`src/rtl/uart_tx_arbiter.sv`:
```
// uart_tx_arbiter
//   Shares one uart_tx between NREQ byte-stream requesters. A requester owns
//   the transmitter for a whole packet, from its first accepted byte through
//   the byte flagged last. Ownership is granted round-robin. An inactivity
//   timeout reclaims the transmitter from an owner that stalls mid-packet.
//
// Ports
//   clk          system clock, all logic on posedge
//   rst          synchronous active-high reset
//   req_valid    [NREQ]   requester i presents a byte
//   req_data     [8*NREQ] byte of requester i in bits [8i+7:8i]
//   req_last     [NREQ]   byte of requester i ends its packet
//   req_ready    [NREQ]   byte of requester i accepted this cycle (comb)
//   grant        [NREQ]   one-hot registered ownership
//   tx_start     one-cycle start pulse to uart_tx (registered)
//   tx_data      byte to uart_tx, held until the next load
//   tx_busy      uart_tx busy, rises the cycle after tx_start
//   arb_busy     high whenever the arbiter is not idle
//   timeout_evt  one-cycle pulse when an owner is force-released
module uart_tx_arbiter #(
  parameter int unsigned NREQ    = 2,
  parameter int unsigned TIMEOUT = 12000
) (
  input  logic              clk,
  input  logic              rst,
  input  logic [NREQ-1:0]   req_valid,
  input  logic [8*NREQ-1:0] req_data,
  input  logic [NREQ-1:0]   req_last,
  output logic [NREQ-1:0]   req_ready,
  output logic [NREQ-1:0]   grant,
  output logic              tx_start,
  output logic [7:0]        tx_data,
  input  logic              tx_busy,
  output logic              arb_busy,
  output logic              timeout_evt
);

  localparam int unsigned OW = (NREQ > 1) ? $clog2(NREQ) : 1;
  localparam int unsigned CW = (TIMEOUT > 0) ? $clog2(TIMEOUT) + 1 : 1;
  localparam logic [OW-1:0] OWNER_RST = OW'(NREQ - 1);
  localparam logic [CW-1:0] CNT_LAST  = CW'(TIMEOUT - 1);

  typedef enum logic [2:0] {
    S_IDLE,
    S_LOAD,
    S_START,
    S_GUARD,
    S_WAIT
  } state_t;

  state_t          state, state_n;
  logic [NREQ-1:0] grant_n;
  logic            tx_start_n;
  logic [7:0]      tx_data_n;
  logic            timeout_n;
  logic [OW-1:0]   owner, owner_n;
  logic [OW-1:0]   last_owner, last_owner_n;
  logic [CW-1:0]   idle_cnt, idle_cnt_n;
  logic            last_flag, last_flag_n;

  logic            win_found;
  logic [OW-1:0]   win_idx;
  logic [OW-1:0]   cand;
  logic            accept;
  logic [7:0]      owner_byte;

  // Round-robin scan starting one past the previous owner, with wrap.
  always_comb begin
    win_found = 1'b0;
    win_idx   = '0;
    cand      = '0;
    for (int unsigned k = 1; k <= NREQ; k++) begin
      cand = OW'((32'(last_owner) + k) % NREQ);
      if (!win_found && req_valid[cand]) begin
        win_found = 1'b1;
        win_idx   = cand;
      end
    end
  end

  assign owner_byte = req_data[{owner, 3'b000} +: 8];
  assign accept     = (state == S_LOAD) && req_valid[owner] && !tx_busy;
  assign arb_busy   = (state != S_IDLE);

  // Only the owner can ever see ready, and only while loading.
  always_comb begin
    req_ready = '0;
    if (state == S_LOAD) req_ready[owner] = req_valid[owner] && !tx_busy;
  end

  always_comb begin
    state_n      = state;
    grant_n      = grant;
    tx_start_n   = tx_start;
    tx_data_n    = tx_data;
    timeout_n    = 1'b0;
    owner_n      = owner;
    last_owner_n = last_owner;
    idle_cnt_n   = idle_cnt;
    last_flag_n  = last_flag;
    case (state)
      S_IDLE: begin
        if (win_found && !tx_busy) begin
          grant_n          = '0;
          grant_n[win_idx] = 1'b1;
          owner_n          = win_idx;
          idle_cnt_n       = '0;
          state_n          = S_LOAD;
        end
      end
      S_LOAD: begin
        if (accept) begin
          tx_data_n   = owner_byte;
          last_flag_n = req_last[owner];
          tx_start_n  = 1'b1;
          idle_cnt_n  = '0;
          state_n     = S_START;
        end else if ((TIMEOUT != 0) && (idle_cnt == CNT_LAST)) begin
          grant_n      = '0;
          last_owner_n = owner;
          timeout_n    = 1'b1;
          state_n      = S_IDLE;
        end else if (idle_cnt != '1) begin
          idle_cnt_n = idle_cnt + 1'b1;
        end
      end
      S_START: begin
        tx_start_n = 1'b0;
        state_n    = S_GUARD;
      end
      // uart_tx raises busy one cycle after start; skip that blind cycle.
      S_GUARD: begin
        state_n = S_WAIT;
      end
      S_WAIT: begin
        if (!tx_busy) begin
          if (last_flag) begin
            grant_n      = '0;
            last_owner_n = owner;
            state_n      = S_IDLE;
          end else begin
            state_n = S_LOAD;
          end
        end
      end
      default: begin
        grant_n    = '0;
        tx_start_n = 1'b0;
        state_n    = S_IDLE;
      end
    endcase
  end

  always_ff @(posedge clk) begin
    if (rst) begin
      state       <= S_IDLE;
      grant       <= '0;
      tx_start    <= 1'b0;
      tx_data     <= '0;
      timeout_evt <= 1'b0;
      owner       <= '0;
      last_owner  <= OWNER_RST;
      idle_cnt    <= '0;
      last_flag   <= 1'b0;
    end else begin
      state       <= state_n;
      grant       <= grant_n;
      tx_start    <= tx_start_n;
      tx_data     <= tx_data_n;
      timeout_evt <= timeout_n;
      owner       <= owner_n;
      last_owner  <= last_owner_n;
      idle_cnt    <= idle_cnt_n;
      last_flag   <= last_flag_n;
    end
  end

endmodule

```
`config.mk`:
```
export PLATFORM = ihp-sg13g2
export DESIGN_NAME = uart_tx_arbiter
export DESIGN_NICKNAME = d
export VERILOG_FILES = /design/src/rtl/uart_tx_arbiter.sv
export SDC_FILE = /design/constraint.sdc
export NUM_CORES = 1
export LEC_CHECK = 0
export ABC_AREA = 1
export BUFFER_PORTS_ARGS = -buffer_cell sg13g2_buf_2
export CORE_MARGIN = 30
export CORE_UTILIZATION = 40
export CTS_BUF_LIST = sg13g2_buf_16
export DETAILED_ROUTE_END_ITERATION = 7
export MAX_ROUTING_LAYER = Metal4
export PLACE_DENSITY = 0.62
export SETUP_SLACK_MARGIN = 0.05
export SKIP_LAST_GASP = 1
export SLEW_MARGIN = 20
export SYNTH_ARGS = -nofsm -noshare
export SYNTH_HDL_FRONTEND = slang
export SYNTH_SLANG_ARGS = --single-unit
export TNS_END_PERCENT = 20
```
`constraint.sdc`:
```
create_clock -name clk -period 2.4 [get_ports clk]
set_input_delay 0.24 -clock clk [delete_from_list [all_inputs] [get_ports clk]]
set_output_delay 0.24 -clock clk [all_outputs]
set_load 0.1 [all_outputs]
```
==> reports/qor.csv, run 1 <==
metric,value,unit
wl_per_cell,19.1,um
ys.flop_type,dfrbpq_1,
hpwl,5220,um
grt_pass1_vias,1889,
reg2reg_slack,0.52,ns
p_leak,261,nW
finalCritPeriodShare,78.3,%
synth_top_area_share,47.0,%
clk_latency,0.16,ns
port_buffers,37,
yosysWarnings,1,
initial_core_util,41.1,%
cts_resized,0,
n_fill_cell,516,
nets,359,
drcViolationCount,0,
synthesis.area,3440,um2
outcome,"finished, final reports clean",
firstDrtPassIters,4,
powerDensity,392,nW/um2
yosys.cell_types.count,21,
dieHeight,153,um
cts_setup_buffers,0,
drtIter0Drc,45,
synth-seq-cells,33,
avgSynthCellArea,13.6,um2
worstSetupEndpointType,flip-flop,
numCtsBuffers,9,
internal_power,1.40,mW
grt_pass1_wl,10400,um
rows,24,
path_cells,"nand2_2, nor3_2, nand4_1, nor3_2, nand3_1, nor3_2, nand3_1, nand2_1, nand2_2, buf_1, nand2_1, nand2_1, nor2_1",
max_freq,532,MHz
vias_per_cell,5.14,
path_max_fanout,8,
critPathRequiredTime,2.44,ns
finalHoldViolCount,0,
vias,1754,
grt_overflow,0,
crit_start,idle_cnt[0],
netlist_instances,252,
core,8360,um2
drive_above_1_share,18.5,%
yosys-top-cells-area,"dfrbpq_1 (47%), a21oi_1 (9.8%), nand3_1 (7.1%)",
cts-root-buf,buf_16,
cts.clk_slew.worst_paths,0.02,ns
drt_wl_total,6510,um
startpoint_type,flip-flop,
finalClockSkew,0.00171,ns
pwr-share-seq,45.4,%
wl_metal3,3310,um
arrival,1.92,ns
report.final.setup_viol,0,
grt_usage,5.61,%
area_growth,30.3,%
clkSinkCount,33,
rsz0062_at_grt,false,
synth_top_cell_by_area,dfrbpq_1,
p_clk_share,42.8,%
place.gp.congestion,0.671,
fp.dieW,153,um
worstRegToRegCells,13,
crit_path_max_incr_delay,0.22,ns
diodes,0,
critical_path_class,flip-flop to flip-flop,
cts_buffer_depth,2,
die_area,23300,um2
tap_cells,0,
final_common_cell,inv_1,
wl_metal2,3070,um
slew_headroom,91.1,%
wl_metal4,124,um
drv_fanout,0,
vdd.ir_drop.worst,4850,uV
yosysSeqAreaShare,47.0,%
drv_cap,0,
netSwitchingFraction,20.5,%
cts_max_level,3,
worst_pin_slew,0.223,ns
ant_nets,0,
grt_antenna_before_repair,0,
p_comb_share,11.7,%
holdBufCountCts,0,
p_sw,360,uW
layout_common_cells,"inv_1 (41), a21oi_1 (37), buf_2 (37)",
cts_tree,built,
r2r-start,idle_cnt[0],
grt_max_degree,9,
num_io_pins,38,
slew_viol_final,0,
min_period,1.88,ns
holdCritPathClass,input pin to flip-flop,
cpMaxStageDelayCell,nand4_1,
crit_end,idle_cnt[6],
r2r_end,idle_cnt[6],
setup_tns,0,ns
power,1.76,mW
[per-layer routing]
layer	vias up	global-route usage, %	part of all wire [%]
Metal1	990	-	-
Metal2	747	9.01	47
Metal3	17	7.25	51
Metal4	0	0.0768	1.9
Metal5	-	-	0
[stage by stage]
stage / hold WS, ns / setup slack (ns) / instance area (um2) / std cells / utilization (%)
5_1_grt: 0.245 / 0.291 / 4480 / 341 / 53.6
3_5_place_dp: 0.296 / 0.545 / 4040 / 325 / 48.3
4_1_cts: 0.240 / 0.532 / 4480 / 341 / 53.6
2_1_floorplan: 0.281 / 0.494 / 3690 / 284 / -
3_3_place_gp: 0.292 / 0.615 / 4040 / 325 / 48.3
6_report: 0.250 / 0.520 / 4480 / 341 / 53.6
[cell usage after synthesis, types with 3 or more instances]
cell type,number
nand2_1,29
nand3_1,27
dfrbpq_1,33
nor3_1,9
o21ai_1,16
nor3_2,3
a21oi_1,37
nor2b_1,11
nor2_2,4
nand2_2,7
inv_1,34
buf_1,9
nor2_1,21
[power groups by stage]
stage               sequential [mW]  combinational, mW  clock [mW]
CTS                           0.799              0.207       0.766
detailed placement            0.804              0.206           0
global placement              0.804              0.205           0
finish                        0.798              0.206       0.753
floorplan                     0.837              0.123           0
global route                  0.801              0.228       0.787
[worst min path at each step]
stage                  from           end  slack [ns]  depth (start not counted)
6_report                rst      grant[0]        0.25                          2
3_3_place_gp       tx_start      tx_start        0.29                          2
3_5_place_dp       grant[1]      grant[1]        0.30                          2
2_1_floorplan  idle_cnt[14]  idle_cnt[14]        0.28                          2
5_1_grt                 rst      grant[0]        0.25                          2
4_1_cts                 rst      grant[0]        0.24                          2
[kinds of logic after synthesis]
logic type,after synthesis,share of synthesized area (%)
buffers and inverters,45,8.13
DFF,33,47.0
AOI/OAI and AO/OA,53,14.0
and+or+nand+nor,120,30.7
other,1,0.211
[area by class of cell]
type / instances / area (um2) / share of cell area, %
clock buffers: 9 / 408 / 9.11
clock inverters: 7 / 38.1 / 0.850
inverters: 34 / 185 / 4.13
multi-input cells: 173 / 1550 / 34.6
flip-flops and latches: 33 / 1620 / 36.1
tie cells: 33 / 240 / 5.34
repair buffers: 52 / 445 / 9.92
[worst max-delay path, delay by kind of cell (launching register included)]
family | cells | cell delay [ns]
AND/OR/NAND/NOR | 12 | 1.36
flip-flops | 1 | 0.20
buffers and inverters | 1 | 0.19
[state kept, by name, indices dropped and copies added (netlist names)]
name and flops:
tx_start 1, grant 2, tx_data 8, last_owner 1
idle_cnt 15, timeout_evt 1, state 3, owner 1
last_flag 1
No activity file was read; power rests on OpenSTA's default activity.
==> run 2, diff against run 1 <==
==> constraint.sdc (replaced) <==
create_clock -name clk -period 1.78 [get_ports clk]
set_input_delay 0.178 -clock clk [delete_from_list [all_inputs] [get_ports clk]]
set_output_delay 0.178 -clock clk [all_outputs]
set_load 0.1 [all_outputs]
==> run 2 against run 1 <==
  * Hold slack worse by 0.066 ns
  * Register-to-register slack worse by 0.32 ns
  * Clock skew is 0.0022 ns higher
  * Via count fell by 0.29%
  * First-iteration DRC count grew 91%
  * Largest cell class unchanged
==> reports/qor.csv, run 2 (synthesis results as in run 1) <==
metric,value,unit
num_io_pins,38,
wl_per_cell,19.4,um
drive_above_1_share,20.2,%
die_area,23300,um2
numCtsBuffers,9,
grt_usage,5.51,%
drcViolationCount,0,
tap_cells,0,
grt_antenna_before_repair,0,
finalCritPeriodShare,88.8,%
fp.dieW,153,um
diodes,0,
port_buffers,37,
rows,24,
arrival,1.62,ns
critPathRequiredTime,1.82,ns
vias_per_cell,5.11,
area_growth,31.1,%
clkSinkCount,33,
hpwl,5270,um
grt_max_degree,9,
nets,360,
finalHoldViolCount,0,
setup_slack,0.200,ns
finalClockSkew,0.00391,ns
vdd.ir_drop.worst,3810,uV
clk_latency,0.16,ns
drv_fanout,0,
cts_max_level,3,
firstDrtPassIters,4,
initial_core_util,41.1,%
instances_no_fill,342,
drv_cap,0,
reg2reg_slack,0.20,ns
grt_overflow,0,
min_period,1.58,ns
max_freq,633,MHz
setup_tns,0,ns
holdCritPathClass,input pin to flip-flop,
grt_pass1_vias,1833,
largest_register_ffs,15,
crit_end,idle_cnt[5],
startpoint_type,flip-flop,
top_register,idle_cnt,
worstSetupEndpointType,flip-flop,
dieHeight,153,um
report.final.setup_viol,0,
dp_slack,0.190,ns
vias,1749,
whs,0.185,ns
ant_nets,0,
layout_common_cells,"inv_1 (40), buf_2 (40), a21oi_1 (37)",
power,2.38,mW
place.gp.congestion,0.644,
p_leak,261,nW
cts_buffer_depth,2,
r2r_end,idle_cnt[5],
core,8360,um2
rsz0062_at_grt,true,
reg.largest.list,"idle_cnt x15, tx_data x8, state x3",
drtIter0Drc,86,
worstRegToRegCells,13,
worst_pin_slew,0.339,ns
cts_tree,built,
critical_path_class,flip-flop to flip-flop,
cts.clk_slew.worst_paths,0.02,ns
cts-root-buf,buf_16,
powerDensity,529,nW/um2
path_max_fanout,8,
drt_wl_total,6640,um
slew_viol_final,0,
slew_headroom,86.5,%
r2r-start,idle_cnt[1],
post-place-cells,326,
crit_start,idle_cnt[1],
grt_pass1_wl,10500,um
outcome,"finished, final reports clean",
cts_setup_buffers,0,
## run 2: how the worst min path moves through the flow
stage / slack [ns] / startpoint / to / depth (start not counted)
6_report: 0.18 / rst / idle_cnt[13] / 2
5_1_grt: 0.18 / rst / idle_cnt[13] / 2
4_1_cts: 0.18 / rst / idle_cnt[13] / 2
3_5_place_dp: 0.30 / tx_start / tx_start / 2
3_3_place_gp: 0.29 / grant[0] / grant[0] / 2
2_1_floorplan: 0.28 / idle_cnt[14] / idle_cnt[14] / 2
## run 2: power by group
group,internal [mW],switching [mW]
Clock,0.745,0.281
Combinational,0.0840,0.196
Sequential,1.06,0.0203
Total,1.89,0.497
## run 2: critical path, stage by stage (launching register included)
cell	delay [ns]
dfrbpq_1	0.20
nand2_2	0.09
nor3_2	0.09
nand4_1	0.14
nor3_2	0.13
nand3_1	0.14
nor3_2	0.13
nand3_1	0.09
nand2_1	0.10
nand2_2	0.06
buf_2	0.13
nand2_1	0.05
nand2_1	0.05
nor2_1	0.06
## run 2: area by class of cell
cell class / count / area (um2)
Sequential cell: 33 / 1620
Clock buffer: 9 / 408
Multi-Input combinational cell: 173 / 1560
Tie cell: 33 / 240
Inverter: 34 / 187
Timing Repair Buffer: 53 / 457
Clock inverter: 7 / 38.1
Fill cell: 501 / 3850
## run 2: repair_timing
item                       CTS  global route
setup endpoints to repair    0             8
gates resized for setup      0             1
hold buffers                 0             0
## run 2: per-layer routing
layer	global-route usage (%)	part of all wire, %	routed length [um]
Metal2	9.24	51	3410
Metal3	6.89	48	3180
Metal4	0	0.62	41
Metal5	-	0	0
## run 2: metrics by stage
step                util [%]  instance area (um2)
floorplan                  -                 3710
global placement        48.5                 4060
detailed placement      48.5                 4060
CTS                     53.9                 4510
global route            53.9                 4510
finish                  53.9                 4510
==> run 3, diff against run 2 <==
--- a/config.mk
+++ b/config.mk
@@ -11,7 +11,6 @@
 export CORE_UTILIZATION = 40
 export CTS_BUF_LIST = sg13g2_buf_16
 export DETAILED_ROUTE_END_ITERATION = 7
-export MAX_ROUTING_LAYER = Metal4
 export PLACE_DENSITY = 0.62
 export SETUP_SLACK_MARGIN = 0.05
 export SKIP_LAST_GASP = 1
==> run 3 against run 2 <==
  * Final area unchanged
  * Total power about the same
  * Sequential cell count unchanged
  * Highest routed layer unchanged
  * Global-route usage down 1.5 points
  * Setup slack better by 0.0057 ns
  * Core utilization unchanged
  * Maximum frequency up 0.36%
  * Largest power group unchanged
==> reports/qor.csv, run 3 (synthesis results as in run 1) <==
metric,value,unit
outcome,"finished, final reports clean",
top_register,idle_cnt,
core,8360,um2
fp.dieW,153,um
min_period,1.57,ns
cts_buffer_depth,2,
die_area,23300,um2
finalCritPeriodShare,88.4,%
cts_max_level,3,
powerDensity,529,nW/um2
startpoint_type,flip-flop,
internal_power,1.89,mW
setup_tns,0,ns
critical_path_class,flip-flop to flip-flop,
place.gp.congestion,0.520,
critPathRequiredTime,1.81,ns
grt_antenna_before_repair,0,
vias,1750,
largest_register_ffs,15,
p_comb_share,11.7,%
finalHoldViolCount,0,
p_clk_share,43.0,%
drv_cap,0,
nets,360,
drt_wl_total,6640,um
drcViolationCount,0,
r2r-start,idle_cnt[1],
clkSinkCount,33,
cts_tree,built,
multi_input_area,1560,um2
p_sw,497,uW
ant_nets,0,
cts.clk_slew.worst_paths,0.02,ns
path_max_fanout,8,
layout_common_cells,"inv_1 (40), buf_2 (40), a21oi_1 (37)",
vdd.ir_drop.worst,3820,uV
drtIter0Drc,79,
area_growth,31.1,%
wl_metal2,3410,um
drv_fanout,0,
crit_path_max_incr_delay,0.20,ns
vias_per_cell,5.12,
grt_max_degree,9,
report.final.setup_viol,0,
initial_core_util,41.1,%
drive_above_1_share,20.2,%
slew_headroom,86.8,%
grt_overflow,0,
n_fill_cell,501,
max_freq,635,MHz
cts_setup_buffers,0,
cts-root-buf,buf_16,
crit_start,idle_cnt[1],
rows,24,
pwr-share-seq,45.2,%
p_leak,261,nW
final_util,53.9,%
critical-path-top-delay-family,simple AND/OR/NAND/NOR gates,
num_io_pins,38,
worst_pin_slew,0.330,ns
dieHeight,153,um
wl_metal3,3180,um
firstDrtPassIters,4,
wl_per_cell,19.4,um
path_cells,"nand2_2, nor3_2, nand4_1, nor3_2, nand3_1, nor3_2, nand3_1, nand2_1, nand2_2, buf_2, nand2_1, nand2_1, nor2_1",
diodes,0,
worstSetupEndpointType,flip-flop,
holdCritPathClass,input pin to flip-flop,
finalClockSkew,0.00572,ns
cp_num_buf_inv,1,
clk_latency,0.16,ns
wl_metal4,49,um
numCtsBuffers,9,
regArea,1620,um2
port_buffers,37,
slew_viol_final,0,
cpMaxStageDelayCell,dfrbpq_1,
arrival,1.61,ns
netSwitchingFraction,20.8,%
tap_cells,0,
rsz0062_at_grt,false,
reg.largest.list,"idle_cnt x15, tx_data x8, state x3",
grt_pass1_wl,10400,um
reg2reg_slack,0.21,ns
grt_pass1_vias,1820,
grt_usage,3.97,%
hp-start,rst,
hpwl,5270,um
[run 3: cell counts in the layout (fill, tap and decap cells not counted)]
No cell type changed its count.
[run 3: per-layer routing]
layer   GRT usage [%]  part of all wire, %  up-vias
Metal5              0                    0        -
Metal3           6.92                   48       11
Metal2           9.16                   51      747
Metal4              0                 0.74        0
Metal1              -                    -      992
[run 3: layout make-up]
class / count / area share (%)
Tie cell: 33 / 5.31
Multi-Input combinational cell: 173 / 34.6
Timing Repair Buffer: 53 / 10.1
Inverter: 34 / 4.15
Clock buffer: 9 / 9.06
Clock inverter: 7 / 0.845
Sequential cell: 33 / 35.9
[run 3: final timing paths]
| path | endpoint | cells after the start |
|---|---|---|
| max | idle_cnt[5] | 13 |
| min reg2reg | tx_start | 2 |
| max reg2reg | idle_cnt[5] | 13 |
| min | idle_cnt[13] | 2 |
[run 3: worst register-to-register path, stage delays in order (launching register included)]
cell and delay (ns):
dfrbpq_1 0.20, nand2_2 0.09, nor3_2 0.09, nand4_1 0.14
nor3_2 0.13, nand3_1 0.14, nor3_2 0.13, nand3_1 0.09
nand2_1 0.10, nand2_2 0.06, buf_2 0.13, nand2_1 0.05
nand2_1 0.05, nor2_1 0.05
[run 3: through the flow]
step                power [mW]  instance area [um2]  hold WS (ns)  cells  setup slack (ns)
floorplan                 1.30                 3710         0.281    284            0.0502
global placement          1.36                 4060         0.291    326             0.239
detailed placement        1.37                 4060         0.296    326             0.190
CTS                       2.40                 4510         0.178    342             0.180
global route              2.46                 4510         0.173    342            0.0499
finish                    2.38                 4510         0.183    342             0.206
[run 3: timing repair]
item	CTS	global route
endpoints found under the setup margin	0	5
hold buffers	0	0
resized for setup	0	1
[run 3: power by group through the flow]
stage | clock network (mW) | registers, mW | logic (mW)
detailed placement | 0 | 1.09 | 0.279
finish | 1.03 | 1.08 | 0.280
global placement | 0 | 1.09 | 0.278
floorplan | 0 | 1.13 | 0.169
CTS | 1.04 | 1.08 | 0.281
global route | 1.07 | 1.08 | 0.310
